<file path="config.mk">
export PLATFORM = asap7
export DESIGN_NAME = lcd_show_bitmap
export DESIGN_NICKNAME = d
export VERILOG_FILES = /design/src/rtl/lcd_pkg.sv /design/src/rtl/lcd_win_cmd_seq.sv /design/src/rtl/lcd_show_bitmap.sv
export SDC_FILE = /design/constraint.sdc
export NUM_CORES = 1
export LEC_CHECK = 0
export BUFFER_PORTS_ARGS = -buffer_cell BUFx4_ASAP7_75t_R
export CORE_MARGIN = 1
export CORE_UTILIZATION = 53
export CORNER = BC
export DETAILED_ROUTE_END_ITERATION = 8
export GPL_TIMING_DRIVEN = 0
export HOLD_SLACK_MARGIN = 8.0
export PLACE_DENSITY = 0.79
export SYNTH_ARGS = -nofsm -noshare
export SYNTH_HDL_FRONTEND = slang
export SYNTH_SLANG_ARGS = --single-unit
</file>
<file path="constraint.sdc">
# times in ps, capacitances in fF
create_clock -name sys_clk -period 750 [get_ports sys_clk]
set_input_delay 75 -clock sys_clk [delete_from_list [all_inputs] [get_ports sys_clk]]
set_output_delay 75 -clock sys_clk [all_outputs]
set_load 1 [all_outputs]
</file>
<file path="src/rtl/lcd_pkg.sv">
`default_nettype none
// ============================================================================
// Module      : lcd_pkg
// Description : Shared constants, FSM state type and word-building helpers
//               for the LCD bitmap renderer.
// Revision    : 1.0 - initial release
// ============================================================================
package lcd_pkg;

    // LCD controller commands
    localparam logic [7:0]  CMD_CASET = 8'h2A;
    localparam logic [7:0]  CMD_RASET = 8'h2B;
    localparam logic [7:0]  CMD_RAMWR = 8'h2C;

    // Convenience RGB565 colours
    localparam logic [15:0] WHITE     = 16'hFFFF;
    localparam logic [15:0] BLACK     = 16'h0000;

    // Data/command flag carried in bit 8 of every output word
    localparam logic        DC_CMD    = 1'b0;
    localparam logic        DC_DATA   = 1'b1;

    typedef enum logic [2:0] {
        S_IDLE    = 3'd0,
        S_SET_WIN = 3'd1,
        S_FETCH   = 3'd2,
        S_PIXEL   = 3'd3,
        S_DONE    = 3'd4
    } lcd_state_t;

    function automatic logic [8:0] dc_word(input logic dc, input logic [7:0] b);
        return {dc, b};
    endfunction

    // One byte of an RGB565 colour as a data word; lo_sel picks the low byte
    function automatic logic [8:0] rgb_byte_word(input logic [15:0] color, input logic lo_sel);
        return dc_word(DC_DATA, lo_sel ? color[7:0] : color[15:8]);
    endfunction

endpackage
`default_nettype wire

</file>
<file path="src/rtl/lcd_win_cmd_seq.sv">
`default_nettype none
// ============================================================================
// Module      : lcd_win_cmd_seq
// Description : Produces the 11-word window set-up sequence
//               (CASET x0 xe, RASET y0 ye, RAMWR). o_word is the word that
//               must be loaded into the output register on this cycle's
//               launch/step, so the top can register it without extra delay.
// Ports       : clk, rst       - clock, async active-high reset
//               i_clear        - drop the sequence (abort)
//               i_launch       - begin a new sequence (word 0 on o_word)
//               i_step         - current word was accepted by the writer
//               i_x0..i_ye     - window bounds, 10 bits
//               o_word         - next word to present
//               o_finish       - last word accepted
// Revision    : 1.0 - initial release
// ============================================================================
module lcd_win_cmd_seq
    import lcd_pkg::*;
(
    input  logic       clk,
    input  logic       rst,
    input  logic       i_clear,
    input  logic       i_launch,
    input  logic       i_step,
    input  logic [9:0] i_x0,
    input  logic [9:0] i_xe,
    input  logic [9:0] i_y0,
    input  logic [9:0] i_ye,
    output logic [8:0] o_word,
    output logic       o_finish
);

    localparam logic [3:0] c_LAST_IDX = 4'd10;

    logic [3:0] r_idx;
    logic [3:0] w_idx_nxt;

    // Index of the word that becomes visible after this cycle
    assign w_idx_nxt = i_launch ? 4'd0 : (r_idx + 4'd1);
    assign o_finish  = i_step && (r_idx == c_LAST_IDX);

    always_ff @(posedge clk or posedge rst) begin
        if (rst) begin
            r_idx <= 4'd0;
        end else if (i_clear || i_launch || o_finish) begin
            r_idx <= 4'd0;
        end else if (i_step) begin
            r_idx <= w_idx_nxt;
        end
    end

    // Coordinates are zero-extended to 16 bits: high byte holds bits 9:8
    always_comb begin
        o_word = dc_word(DC_CMD, CMD_CASET);
        case (w_idx_nxt)
            4'd0:    o_word = dc_word(DC_CMD,  CMD_CASET);
            4'd1:    o_word = dc_word(DC_DATA, {6'd0, i_x0[9:8]});
            4'd2:    o_word = dc_word(DC_DATA, i_x0[7:0]);
            4'd3:    o_word = dc_word(DC_DATA, {6'd0, i_xe[9:8]});
            4'd4:    o_word = dc_word(DC_DATA, i_xe[7:0]);
            4'd5:    o_word = dc_word(DC_CMD,  CMD_RASET);
            4'd6:    o_word = dc_word(DC_DATA, {6'd0, i_y0[9:8]});
            4'd7:    o_word = dc_word(DC_DATA, i_y0[7:0]);
            4'd8:    o_word = dc_word(DC_DATA, {6'd0, i_ye[9:8]});
            4'd9:    o_word = dc_word(DC_DATA, i_ye[7:0]);
            4'd10:   o_word = dc_word(DC_CMD,  CMD_RAMWR);
            default: o_word = dc_word(DC_CMD,  CMD_CASET);
        endcase
    end

endmodule
`default_nettype wire

</file>
<file path="src/rtl/lcd_show_bitmap.sv">
`default_nettype none
// ============================================================================
// Module      : lcd_show_bitmap
// Description : Draws an IMG_W x IMG_H 1-bpp bitmap from a row-wide ROM into
//               an LCD window at (x0, y0) using run-time fg/bg RGB565 colours.
//               Emits 9-bit {dc, byte} words over a wr_done handshake.
//               Optional macro LCD_BMP_SCALE2_EN doubles every pixel and row.
// Ports       : sys_clk, sys_rst          - clock, async active-high reset
//               start, abort              - one-cycle request / cancel
//               x0, y0, fg_color, bg_color- window origin and colours
//               rom_addr, rom_q           - bitmap row ROM (bit 0 = leftmost)
//               wr_done                   - writer consumed out_data
//               out_data, out_valid       - {dc, byte} word and its valid
//               busy, done, err           - status / pulses
// Revision    : 1.0 - initial release
// ============================================================================
module lcd_show_bitmap
    import lcd_pkg::*;
#(
    parameter int IMG_W    = 240,
    parameter int IMG_H    = 320,
    parameter int ROW_AW   = 9,
    parameter int LCD_XMAX = 239,
    parameter int LCD_YMAX = 319,
    parameter int ROM_LAT  = 2
) (
    input  logic              sys_clk,
    input  logic              sys_rst,
    input  logic              start,
    input  logic              abort,
    input  logic [8:0]        x0,
    input  logic [8:0]        y0,
    input  logic [15:0]       fg_color,
    input  logic [15:0]       bg_color,
    output logic [ROW_AW-1:0] rom_addr,
    input  logic [IMG_W-1:0]  rom_q,
    input  logic              wr_done,
    output logic [8:0]        out_data,
    output logic              out_valid,
    output logic              busy,
    output logic              done,
    output logic              err
);

`ifdef LCD_BMP_SCALE2_EN
    localparam int SCALE = 2;
`else
    localparam int SCALE = 1;
`endif
    localparam int         PIX_W    = (IMG_W > 1) ? $clog2(IMG_W) : 1;
    localparam int         LAT_W    = $clog2(ROM_LAT + 2);
    localparam logic [9:0] c_WIN_WM1 = 10'(IMG_W * SCALE - 1);
    localparam logic [9:0] c_WIN_HM1 = 10'(IMG_H * SCALE - 1);

    lcd_state_t        r_state, w_state_nxt;
    logic [9:0]        r_x0, r_xe, r_y0, r_ye;
    logic [15:0]       r_fg, r_bg;
    logic [ROW_AW-1:0] r_row;
    logic [LAT_W-1:0]  r_lat;
    logic [IMG_W-1:0]  r_shift;
    logic [PIX_W-1:0]  r_pix;
    logic [1:0]        r_phase;
    logic [8:0]        r_out_data;
    logic              r_out_valid, r_busy, r_done, r_err;

    logic [9:0]        w_xe, w_ye;
    logic              w_oob, w_idle, w_accept, w_reject, w_ack;
    logic              w_seq_step, w_seq_finish;
    logic              w_lat_hit, w_pix_last, w_ph_last, w_row_last, w_row_end, w_line_last;
    logic [8:0]        w_seq_word;

    // Bounds computed in 10 bits so x0 + W - 1 cannot wrap
    assign w_xe       = {1'b0, x0} + c_WIN_WM1;
    assign w_ye       = {1'b0, y0} + c_WIN_HM1;
    assign w_oob      = (w_xe > 10'(LCD_XMAX)) || (w_ye > 10'(LCD_YMAX));
    assign w_idle     = (r_state == S_IDLE);
    assign w_accept   = w_idle && start && !abort && !w_oob;
    assign w_reject   = w_idle && start && !abort && w_oob;
    // Abort beats a simultaneous wr_done: the word is not consumed
    assign w_ack      = r_out_valid && wr_done && !abort;
    assign w_seq_step = (r_state == S_SET_WIN) && w_ack;
    assign w_lat_hit  = (r_lat == LAT_W'(ROM_LAT));
    assign w_pix_last = (r_pix == PIX_W'(IMG_W - 1));
    assign w_ph_last  = (r_phase == 2'(2 * SCALE - 1));
    assign w_row_last = (r_row == ROW_AW'(IMG_H - 1));
    assign w_row_end  = (r_state == S_PIXEL) && w_ack && w_ph_last && w_pix_last;

`ifdef LCD_BMP_SCALE2_EN
    logic             r_line;     // second pass over the same source row
    logic [IMG_W-1:0] r_row_buf;  // source row kept for the repeat pass
    assign w_line_last = r_line;
`else
    assign w_line_last = 1'b1;
`endif

    lcd_win_cmd_seq u_win_seq (
        .clk      (sys_clk),
        .rst      (sys_rst),
        .i_clear  (abort),
        .i_launch (w_accept),
        .i_step   (w_seq_step),
        .i_x0     (r_x0),
        .i_xe     (r_xe),
        .i_y0     (r_y0),
        .i_ye     (r_ye),
        .o_word   (w_seq_word),
        .o_finish (w_seq_finish)
    );

    always_comb begin
        w_state_nxt = r_state;
        case (r_state)
            S_IDLE:    if (w_accept)     w_state_nxt = S_SET_WIN;
            S_SET_WIN: if (w_seq_finish) w_state_nxt = S_FETCH;
            S_FETCH:   if (w_lat_hit)    w_state_nxt = S_PIXEL;
            S_PIXEL:   if (w_row_end && w_line_last)
                           w_state_nxt = w_row_last ? S_DONE : S_FETCH;
            S_DONE:    w_state_nxt = S_IDLE;
            default:   w_state_nxt = S_IDLE;
        endcase
        if (abort) begin
            w_state_nxt = S_IDLE;
        end
    end

    always_ff @(posedge sys_clk or posedge sys_rst) begin
        if (sys_rst) begin
            r_state <= S_IDLE;
            r_busy  <= 1'b0;
            r_done  <= 1'b0;
            r_err   <= 1'b0;
        end else begin
            r_state <= w_state_nxt;
            r_busy  <= (w_state_nxt != S_IDLE);
            r_done  <= (w_state_nxt == S_DONE);
            r_err   <= w_reject;
        end
    end

    always_ff @(posedge sys_clk or posedge sys_rst) begin
        if (sys_rst) begin
            r_x0 <= '0; r_xe <= '0; r_y0 <= '0; r_ye <= '0;
            r_fg <= '0; r_bg <= '0;
            r_row <= '0; r_lat <= '0; r_shift <= '0; r_pix <= '0; r_phase <= '0;
            r_out_data  <= 9'h000;
            r_out_valid <= 1'b0;
`ifdef LCD_BMP_SCALE2_EN
            r_line    <= 1'b0;
            r_row_buf <= '0;
`endif
        end else if (abort) begin
            r_out_valid <= 1'b0;
            r_out_data  <= 9'h000;
            r_row <= '0; r_lat <= '0; r_pix <= '0; r_phase <= '0;
`ifdef LCD_BMP_SCALE2_EN
            r_line <= 1'b0;
`endif
        end else begin
            case (r_state)
                S_IDLE: if (w_accept) begin
                    r_x0 <= {1'b0, x0}; r_xe <= w_xe;
                    r_y0 <= {1'b0, y0}; r_ye <= w_ye;
                    r_fg <= fg_color;   r_bg <= bg_color;
                    r_row <= '0; r_pix <= '0; r_phase <= '0;
                    r_out_valid <= 1'b1;
                    r_out_data  <= w_seq_word;
                end
                S_SET_WIN: if (w_ack) begin
                    if (w_seq_finish) begin
                        r_out_valid <= 1'b0;
                        r_lat       <= '0;
                    end else begin
                        r_out_data  <= w_seq_word;
                    end
                end
                S_FETCH: begin
                    r_lat <= r_lat + 1'b1;
                    if (w_lat_hit) begin
                        r_shift     <= rom_q;
                        r_pix       <= '0;
                        r_phase     <= '0;
                        r_out_valid <= 1'b1;
                        r_out_data  <= rgb_byte_word(rom_q[0] ? r_fg : r_bg, 1'b0);
`ifdef LCD_BMP_SCALE2_EN
                        r_row_buf   <= rom_q;
`endif
                    end
                end
                S_PIXEL: if (w_ack) begin
                    if (!w_ph_last) begin
                        // Phases alternate hi/lo; the next phase is lo when this one is even
                        r_phase    <= r_phase + 1'b1;
                        r_out_data <= rgb_byte_word(r_shift[0] ? r_fg : r_bg, ~r_phase[0]);
                    end else if (!w_pix_last) begin
                        r_phase    <= '0;
                        r_pix      <= r_pix + 1'b1;
                        r_shift    <= r_shift >> 1;
                        r_out_data <= rgb_byte_word(r_shift[1] ? r_fg : r_bg, 1'b0);
                    end
`ifdef LCD_BMP_SCALE2_EN
                    else if (!r_line) begin
                        // Redraw the held row without another ROM fetch
                        r_line     <= 1'b1;
                        r_phase    <= '0;
                        r_pix      <= '0;
                        r_shift    <= r_row_buf;
                        r_out_data <= rgb_byte_word(r_row_buf[0] ? r_fg : r_bg, 1'b0);
                    end
`endif
                    else begin
                        r_out_valid <= 1'b0;
                        r_lat       <= '0;
                        r_phase     <= '0;
                        r_pix       <= '0;
`ifdef LCD_BMP_SCALE2_EN
                        r_line      <= 1'b0;
`endif
                        if (!w_row_last) begin
                            r_row <= r_row + 1'b1;
                        end
                    end
                end
                default: begin
                end
            endcase
        end
    end

    assign rom_addr  = r_row;
    assign out_data  = r_out_data;
    assign out_valid = r_out_valid;
    assign busy      = r_busy;
    assign done      = r_done;
    assign err       = r_err;

endmodule
`default_nettype wire

</file>
### Word-level counts from Yosys, hierarchy flattened

Cells that the tools add are included.

| storage, ports and cells | value |
|---|---|
| flip-flop bits (word level) | 351 |
| latch bits | 0 |
| bits in writable memories | 0 |
| ROM bits | 0 |
| input bits | 295 |
| output and inout bits | 22 |
| logic and storage cells | 158 |
| memories kept | 0 |

| cells by class | value |
|---|---|
| $add $sub $neg | 7 |
| multipliers | 0 |
| divide/modulo/power cells | 0 |
| $lt $le $gt $ge | 2 |
| equal/unequal tests | 33 |
| shifts and indexed selects | 0 |
| mux-type cells | 65 |
| bitwise logic cells | 1 |
| reduce and logical (&&, ||, !) cells | 32 |

Operator list:

| cell | number |
|---|---|
| $mux W240 | 4 |
| $pmux W240 S2 | 1 |
| $mux W9 | 14 |
| $pmux W9 S10 | 1 |
| $mux W8 | 7 |
| $mux W16 | 3 |
| $pmux W9 S4 | 1 |
| $pmux W8 S3 | 1 |
| $mux W2 | 11 |
| $ne A3 B3 Y1 const B | 7 |
| $mux W3 | 6 |
| $pmux W9 S2 | 1 |
| $reduce_and A6 Y1 | 3 |
| $eq A4 B3 Y1 const B | 4 |
| $eq A4 B4 Y1 const B | 4 |
| $mux W4 | 3 |
| $pmux W2 S3 | 2 |
| $pmux W3 S4 | 1 |
| $logic_and A1 B1 Y1 | 11 |
| $add A9 B8 Y10 const B | 1 |
| $add A9 B9 Y10 const B | 1 |
| $gt A10 B8 Y1 const B | 1 |
| $gt A10 B9 Y1 const B | 1 |
| $add A9 B1 Y9 const B | 1 |
| 30 further kinds | 50 |

### Longest topological paths before layout

Gate-level depths: netlist of run 1.

| depth | value |
|---|---|
| depth after elaboration | 12 |
| mapped depth | 10 |

### Hierarchy

From an unflattened synthesis of run 1, not the netlist that was laid out.

| unflattened totals | value |
|---|---|
| cell total of the unflattened synthesis | 1,772 |
| area, all modules | 272.136 µm² |

Modules (own cells, without submodules):

| module | times used | cells an instance | area an instance (µm²) | seq. area each (µm²) |
|---|---|---|---|---|
| lcd_show_bitmap | 1 | 1,687 | 262.323 | 131.541 |
| lcd_win_cmd_seq | 1 | 85 | 9.812 | 1.516 |

### Least setup slack after synthesis of run 1

OpenSTA, ideal clock, no wires.

| timing path | value |
|---|---|
| kind | in2reg |
| from | input port x0[5] |
| to | register r_pix[6] |
| arrival | 249.3 ps |
| data required time | 735.4 ps |
| path slack | 486.1 ps |
| stages on the path | 8 |
| cell sequence | OR5x1 INVx1 AND5x2 BUFx6f OA211x2 AND2x4 AND4x1 AO21x2 |

| on the way | value |
|---|---|
| longest elaborated chain between the ends | 7 |

Ends and longest elaborated chain:

| item | RTL line | RTL |
|---|---|---|
| from (decl) | lcd_show_bitmap.sv:31 | `input logic [8:0] x0,` |
| $add A9 B8 Y10 | lcd_show_bitmap.sv:73 | `assign w_xe = {1'b0, x0} + c_WIN_WM1;` |
| $gt A10 B8 Y1 | lcd_show_bitmap.sv:75 | `assign w_oob = (w_xe > 10'(LCD_XMAX)) \|\| (w_ye > 10'(LCD_YMAX));` |
| $logic_or A1 B1 Y1 | lcd_show_bitmap.sv:75 |  |
| $logic_not A1 Y1 | lcd_show_bitmap.sv:77 | `assign w_accept = w_idle && start && !abort && !w_oob;` |
| $logic_and A1 B1 Y1 | lcd_show_bitmap.sv:77 |  |
| $ne A3 B2 Y1 (no line) | n/a |  |
| $reduce_and A5 Y1 (no line) | n/a |  |
| to (signal assigned) | lcd_show_bitmap.sv:196 | `r_pix <= r_pix + 1'b1;` |
| to (decl) | lcd_show_bitmap.sv:61 | `logic [PIX_W-1:0] r_pix;` |

No other way between the ends.
A chain may end at the register's enable or synchronous reset.

### Worst setup path after layout of run 1

| timing path | value |
|---|---|
| from | register r_pix[0] |
| to | register r_shift[114] |

| on the way | value |
|---|---|
| longest elaborated chain between the ends | 3 |

Ends and longest elaborated chain:

| item | RTL line | RTL |
|---|---|---|
| $eq A8 B8 Y1 | lcd_show_bitmap.sv:83 | `assign w_pix_last = (r_pix == PIX_W'(IMG_W - 1));` |
| $ne A2 B2 Y1 (no line) | n/a |  |
| $reduce_and A6 Y1 (no line) | n/a |  |
| to (signal assigned) | lcd_show_bitmap.sv:179 | `r_shift <= rom_q;` |
| to (signal assigned) | lcd_show_bitmap.sv:197 | `r_shift <= r_shift >> 1;` |
| to (decl) | lcd_show_bitmap.sv:60 | `logic [IMG_W-1:0] r_shift;` |

No other way between the ends.

==> flow_summary.yaml, run 1 <==
route:
  wl_per_cell_um: 2.30
  drt_iter0_markers: 567
  drc: 0
  routed_wl_mm: 5.91
  antenna_left: 0
  drt_pass1_iterations: 4
  dr_total_vias: 19400
  via_per_inst: 7.54
cells_and_area:
  nFillCells: 2503
  diodes: 0
  layout.cells.non_filler: 2571
  area_growth_syn_to_layout_pct: 22.8
  final_layout_size_suffix_gt1_share_pct: 36.4
  nNetsFinal: 2689
  fin_area_um2: 329
timing:
  rsz0062_at_grt: "no"
  clock-skew-final_ps: 6.77
  max_slew_margin_pct: 51.9
  fin_crit_ps: 284
  tns_ps: 0
  slew_violations: 0
  fmax_mhz: 3520
  setup_viol: 0
  worst_pin_slew_ps: 154
  hold_viol: 0
  final.period_utilization_pct: 37.9
critical_path:
  arrival_ps: 334
  path_class: "register to register"
  required_ps: 800
  path_max_fanout: 10
  cpLargestDelayFamily: "simple AND/OR/NAND/NOR gates"
  crit_buf_inv: 2
  path_cells: "OR4x1 > OR3x1 > AO21x1 > AND2x4 > BUFx12f > BUFx6f > OA211x2 > AOI21x1"
  crit_cells: 8
  max_stage_delay_ps: 55
  worstReg2RegStart: "r_pix[0]$_DFFE_PP0P_"
  rr_endpoint: "r_shift[114]$_DFFE_PP0P_"
  reg2regPathDepth: 8
  startpoint_type: "register"
  r2r_slack_ps: 466
  cp-end-kind: "register"
  slowest_stage: "DFFASRHQNx1"
logic_synthesis:
  avgSynthCellArea_um2: 0.158
  ys_seq_area_share_pct: 49.6
  synthCells: 1702
  syn_area_um2: 268
  synth-seq-cells: 351
  ys_types: 45
  yosysWarnings: 1
global_route:
  grt_start_max_net_pins: 64
  grt_pass1_vias: 18100
  grt_pass1_wl_mm: 9.27
  grt_remaining_overflow: 0
  grt.total_usage_pct: 11.8
floorplan:
  fp.dieArea_um2: 600
  ios: 317
  die_h_um: 24.5
  rows: 83
  fp.dieW_um: 24.5
  initial_core_util_pct: 53.3
  coreArea_um2: 503
clocking:
  postCtsSetupRepairBufs: 0
  post_cts_resized: 0
  htree_levels: 1
  clk_latency_ps: 68
  root_buffer: "BUFx8"
  clockBufferDepth: 3
  postCtsHoldBufs: 0
  cts_tree: "built"
  cts_buffers: 19
  clock-sinks: 351
  clk_pin_slew_ps: 15
placement:
  dpl.cell_count: 2539
  place.gp.congestion: 0.585
  dp_hpwl_mm: 4.55
  dpl-instance-area_um2: 322
  numPortBuffers: 315
status:
  outcome: "finished, final reports clean"
flow_run:
  cap_violations: 0
min_path:
  hp-class: "input pin to asynchronous set/reset pin"
power:
  p_total_uw: 1190
  vdd_ir_drop_max_mv: 1.79
  leakage_uw: 0.214
  cellPowerDensity_nw_per_um2: 3620
power breakdown:
group          internal (µW)  switching [µW]  leakage [µW]  total (µW)
sequential               578            3.69        0.0441         582
clock                    239             239       0.00653         478
combinational           69.9            62.2         0.163         132
logic make-up (layout without fill, tap and decap cells):
kind of cell              Yosys count  count (layout)  synth area share [%]
and+or+nand+nor                   489             489                  16.6
xor gates and xnor gates            2               2                 0.120
DFF                               351             351                  49.6
other                               1             351                0.0163
AOI/OAI and AO/OA                 649             649                  27.8
buffers and inverters             210             563                  5.90
cells in the final DEF (no fill, tap or decap), drive strengths merged, types with 2 or more instances in the layout:
cell type,count
AO32,2
AND2,29
OR5,10
AOI21,243
OR3,35
BUF,488
NAND2,299
NOR2,40
AND3,16
AO221,2
OA222,6
OR2,22
AO21,55
AND4,18
OAI21,17
OA21,52
AOI211,2
OA211,254
OR4,18
XNOR2,2
INV,75
TIEHI,351
AOI22,2
DFFASRHQN,351
OAI22,9
worst register-to-register path, delay by kind of cell, from the launching register on:
kind                   cells  stage delay (ps)
flip-flops                 1               55
AND/OR/NAND/NOR            3              106
buffers and inverters      2               41
AO/OA/AOI/OAI              3               65
layer usage:
layer  routed length [µm]  share of wire, %  global-route usage (%)  vias to the layer above
M2                   2040                35                    28.1                    10700
M4                    653                11                    2.64                      227
M6                      0                 0                       0                        0
M3                   2920                49                    24.1                     1377
M1                      -                 -                       -                     7043
M5                    300               5.1                    3.37                        2
M7                      0                 0                       0                        -
synthesized netlist by cell type (all sizes together):
| library cell | instances | area [µm²] |
|---|---|---|
| OA22 | 1 | 0.146 |
| NOR2 | 40 | 3.50 |
| OR2 | 22 | 1.95 |
| AND3 | 16 | 1.40 |
| NAND2 | 299 | 26.4 |
| OA222 | 6 | 1.05 |
| AND4 | 18 | 1.88 |
| AO221 | 2 | 0.292 |
| OA221 | 1 | 0.233 |
| AO31 | 1 | 0.233 |
| AO21 | 55 | 4.86 |
| DFFASRHQN | 351 | 133 |
| OAI22 | 9 | 1.31 |
| TIEHI | 1 | 0.0437 |
| OR3 | 35 | 3.12 |
| AO22 | 1 | 0.131 |
| AOI21 | 243 | 28.3 |
| XNOR2 | 2 | 0.321 |
| OR5 | 10 | 1.17 |
| AOI211 | 2 | 0.350 |
| OR4 | 18 | 1.84 |
| OA211 | 254 | 29.6 |
| OAI21 | 17 | 1.98 |
| OA21 | 52 | 5.31 |
| NAND3 | 1 | 0.160 |
| AOI221 | 1 | 0.204 |
| AND2 | 29 | 2.71 |
| AND5 | 1 | 0.292 |
| INV | 70 | 3.08 |
| AO32 | 2 | 0.233 |
| BUF | 140 | 12.7 |
| AOI22 | 2 | 0.292 |
stage by stage:
step | setup WS, ps | hold WS, ps | utilization [%]
6_report | 466 | 22.6 | 65.4
5_1_grt | 458 | 20.5 | 65.4
4_1_cts | 472 | 21.6 | 65.4
3_5_place_dp | 451 | 36.3 | 64.1
3_3_place_gp | -183 | 36.3 | 63.7
2_1_floorplan | 2.74 | 35.0 | -
cell type report:
class | count | area [µm²] | share of cell area, %
flip-flops and latches | 351 | 133 | 40.4
well taps | 166 | 4.84 | 1.47
plain buffers | 140 | 12.7 | 3.87
tie cells | 351 | 15.4 | 4.66
inverters | 70 | 3.11 | 0.943
repair buffers | 321 | 34.1 | 10.3
clock inverters | 5 | 0.408 | 0.124
clock buffers | 27 | 6.44 | 1.96
multi-input cells | 1140 | 119 | 36.2
how the worst max path moves through the flow:
stage,start,end,slack (ps)
6_report,r_pix[0]$_DFFE_PP0P_,r_shift[114]$_DFFE_PP0P_,466
4_1_cts,r_pix[0]$_DFFE_PP0P_,r_shift[114]$_DFFE_PP0P_,472
3_3_place_gp,sys_rst,r_shift[115]$_DFFE_PP0P_,-183
3_5_place_dp,abort,r_shift[185]$_DFFE_PP0P_,451
5_1_grt,r_pix[0]$_DFFE_PP0P_,r_shift[109]$_DFFE_PP0P_,458
2_1_floorplan,sys_rst,busy$_DFF_PP0_,3
sequential cells by signal, indices dropped and copies added (netlist names):
| name | flops |
|---|---|
| out_valid | 1 |
| r_ye | 10 |
| r_bg | 16 |
| r_lat | 2 |
| r_shift | 240 |
| r_x0 | 9 |
| err | 1 |
| out_data | 9 |
| r_state | 3 |
| r_xe | 10 |
| u_win_seq.r_idx | 4 |
| r_fg | 16 |
| r_pix | 8 |
| busy | 1 |
| r_phase | 2 |
| rom_addr | 9 |
| done | 1 |
| r_y0 | 9 |
No activity file was read; power rests on OpenSTA's default activity.
==> inputs of run 2 (changes only) <==
- ABC_AREA: unset -> 1
- clock period: 750 -> 250 ps (I/O delays scaled with it)
==> run 2 against run 1 <==
The run now ends with setup timing unresolved. Synthesized cell count rose by 17%. Clock skew grew 1.5 ps. Global-route usage grew 2.5 points. Final cell count grew 42%. Die area grew 3.8%. Clock power grew to 3.4 times the previous value.
==> flow_summary.yaml, run 2 <==
min_path:
  hp-class: "input pin to register"
  worstHoldPathCells: 5
  min-delay-start: "fg_color[6]"
global_route:
  grt_start_max_net_pins: 123
  grt_pass1_wl_mm: 11.7
  grt.total_usage_pct: 14.3
  grt_pass1_vias: 23000
  grt_remaining_overflow: 0
cells_and_area:
  largest-register: "r_shift"
  layout_commonest_cell: "BUFx2"
  nFillCells: 1944
  nNetsFinal: 3757
  fin_area_um2: 410
  area_growth_syn_to_layout_pct: 46.8
  final_cell_mix: "BUFx2, AO21x1, NOR2x1"
  final_layout_size_suffix_gt1_share_pct: 39.1
  largestRegisters: "r_shift (240), r_bg (16), r_fg (16)"
  largest_reg_flops: 240
  diodes: 0
logic_synthesis:
  ys_seq_area_share_pct: 47.6
  yosysWarnings: 1
  synth-seq-cells: 351
  netlist.top_cell.by_area: "DFFASRHQNx1"
  synth_common_cells: "AO21x1, NOR2x1, DFFASRHQNx1"
  synth_most_common_cell: "AO21x1"
  yosysTopAreaCellShare_pct: 47.6
  ys_types: 33
  synthTopCellsByArea: "DFFASRHQNx1, AO21x1, NOR2x1"
  syn_area_um2: 279
  synth_ff_type: "DFFASRHQNx1"
  synthCells: 1996
  synthArstFlopShare_pct: 100
  avgSynthCellArea_um2: 0.140
timing:
  hold_viol: 0
  setup_viol: 261
  tns_ps: -5019
  worst_pin_slew_ps: 303
  rsz0062_at_grt: "yes"
  final.period_utilization_pct: 111
  setup_ws_ps: -26.6
  fmax_mhz: 3620
  slew_violations: 0
  clock-skew-final_ps: 8.25
  max_slew_margin_pct: 5.44
  whs_ps: 7.81
  fin_crit_ps: 277
route:
  dr_total_vias: 25500
  antenna_left: 0
  wl_per_cell_um: 2.29
  dr_wl_m3_mm: 4.38
  drc: 0
  m2Wirelength_mm: 2.42
  drt_iter0_markers: 527
  via_per_inst: 7.00
  routed_wl_mm: 8.33
  drt_pass1_iterations: 6
  m4_length_mm: 1.18
clocking:
  cts_tree: "built"
  root_buffer: "BUFx8"
  clockBufferDepth: 3
  clk_latency_ps: 72
  htree_levels: 1
  clock-sinks: 351
  cts_buffers: 20
  clk_pin_slew_ps: 17
critical_path:
  required_ps: 302
  r2r_slack_ps: -27
  critical_path.startpoint: "r_pix[2]$_DFFE_PP0P_"
  path_class: "register to register"
  startpoint_type: "register"
  crit_end: "r_shift[109]$_DFFE_PP0P_"
  arrival_ps: 329
  worstReg2RegStart: "r_pix[2]$_DFFE_PP0P_"
  reg2regPathDepth: 13
  cp-end-kind: "register"
  path_max_fanout: 14
  rr_endpoint: "r_shift[109]$_DFFE_PP0P_"
power:
  cellPowerDensity_nw_per_um2: 11500
  leakage_uw: 0.238
  vdd_ir_drop_max_mv: 6.01
floorplan:
  rows: 84
  fp.dieW_um: 25.0
  fp.dieArea_um2: 623
  coreArea_um2: 519
  die_h_um: 25.0
  ios: 317
  initial_core_util_pct: 53.8
flow_run:
  cap_violations: 0
status:
  violations: "setup timing"
  outcome: "complete, but fails checks"
placement:
  place.gp.congestion: 0.591
  numPortBuffers: 315
  dp_hpwl_mm: 4.70
  dpl-instance-area_um2: 334
  preCtsSetupSlack_ps: -41.0
-- run 2: kinds of logic (layout without fill, tap and decap cells) --
kind of cell	after synthesis	after routing	synth area share [%]
AOI/OAI and AO/OA	676	677	22.3
xor gates and xnor gates	7	7	0.402
buffers and inverters	226	1353	5.73
DFF	351	351	47.6
other	1	351	0.0157
and+or+nand+nor	735	737	23.9
-- run 2: area by class of cell --
cell class	instances	area [µm²]	share of cell area, %
repair inverters	1	0.0437	0.0107
clock inverters	4	0.554	0.135
clock buffers	32	7.83	1.91
flip-flops and latches	351	133	32.4
well taps	168	4.90	1.19
tie cells	351	15.4	3.74
repair buffers	1093	94.1	23.0
plain buffers	130	18.0	4.38
inverters	93	4.42	1.08
multi-input cells	1421	132	32.1
-- run 2: timing repair --
item                       CTS  global route
hold endpoints to repair   375           103
resized for setup          134            65
hold buffers               582           111
setup buffers               19            40
gates cloned                16            14
setup endpoints to repair  297           300
pin swaps                   10            27
-- run 2: worst min path at each step --
| stage | endpoint | slack, ps |
|---|---|---|
| 4_1_cts | r_fg[7]$_DFFE_PP0P_ | -11 |
| 6_report | r_fg[6]$_DFFE_PP0P_ | 8 |
| 3_3_place_gp | r_ye[4]$_DFFE_PP0P_ | 36 |
| 2_1_floorplan | r_fg[0]$_DFFE_PP0P_ | 28 |
| 5_1_grt | r_shift[126]$_DFFE_PP0P_ | 6 |
| 3_5_place_dp | r_shift[24]$_DFFE_PP0P_ | 36 |
-- run 2: metal layers --
metal	track usage, %	up-vias	part of all wire (%)
M1	-	9146	-
M2	32.1	13500	29
M3	31.4	2522	53
M4	2.89	317	14
M5	3.44	6	4.1
M6	0	2	0.072
M7	0	-	0.024
-- run 2: critical path, stage by stage, from the launching register on --
cell and delay (ps):
DFFASRHQNx1 45, INVx1 13, AND3x4 23, NAND2x2 7, INVx2 7, NAND2x1 8
OR4x1 30, AO21x1 17, AND3x1 14, BUFx6f 17, BUFx12f 18, BUFx12f 21
NOR2x1 8, AO21x1 14
-- run 2: per-stage QoR --
step,total power (µW),std cells,utilization (%)
after floorplan,2630,2346,-
after global placement,2850,2829,64.0
after detailed placement,2840,2832,64.3
after CTS,4640,3485,76.0
after global routing,4830,3644,79.0
final,4740,3644,79.0
-- run 2: power by group --
part / internal, µW / switching [µW]
Sequential: 1960 / 159
Combinational: 589 / 385
Clock: 873 / 770
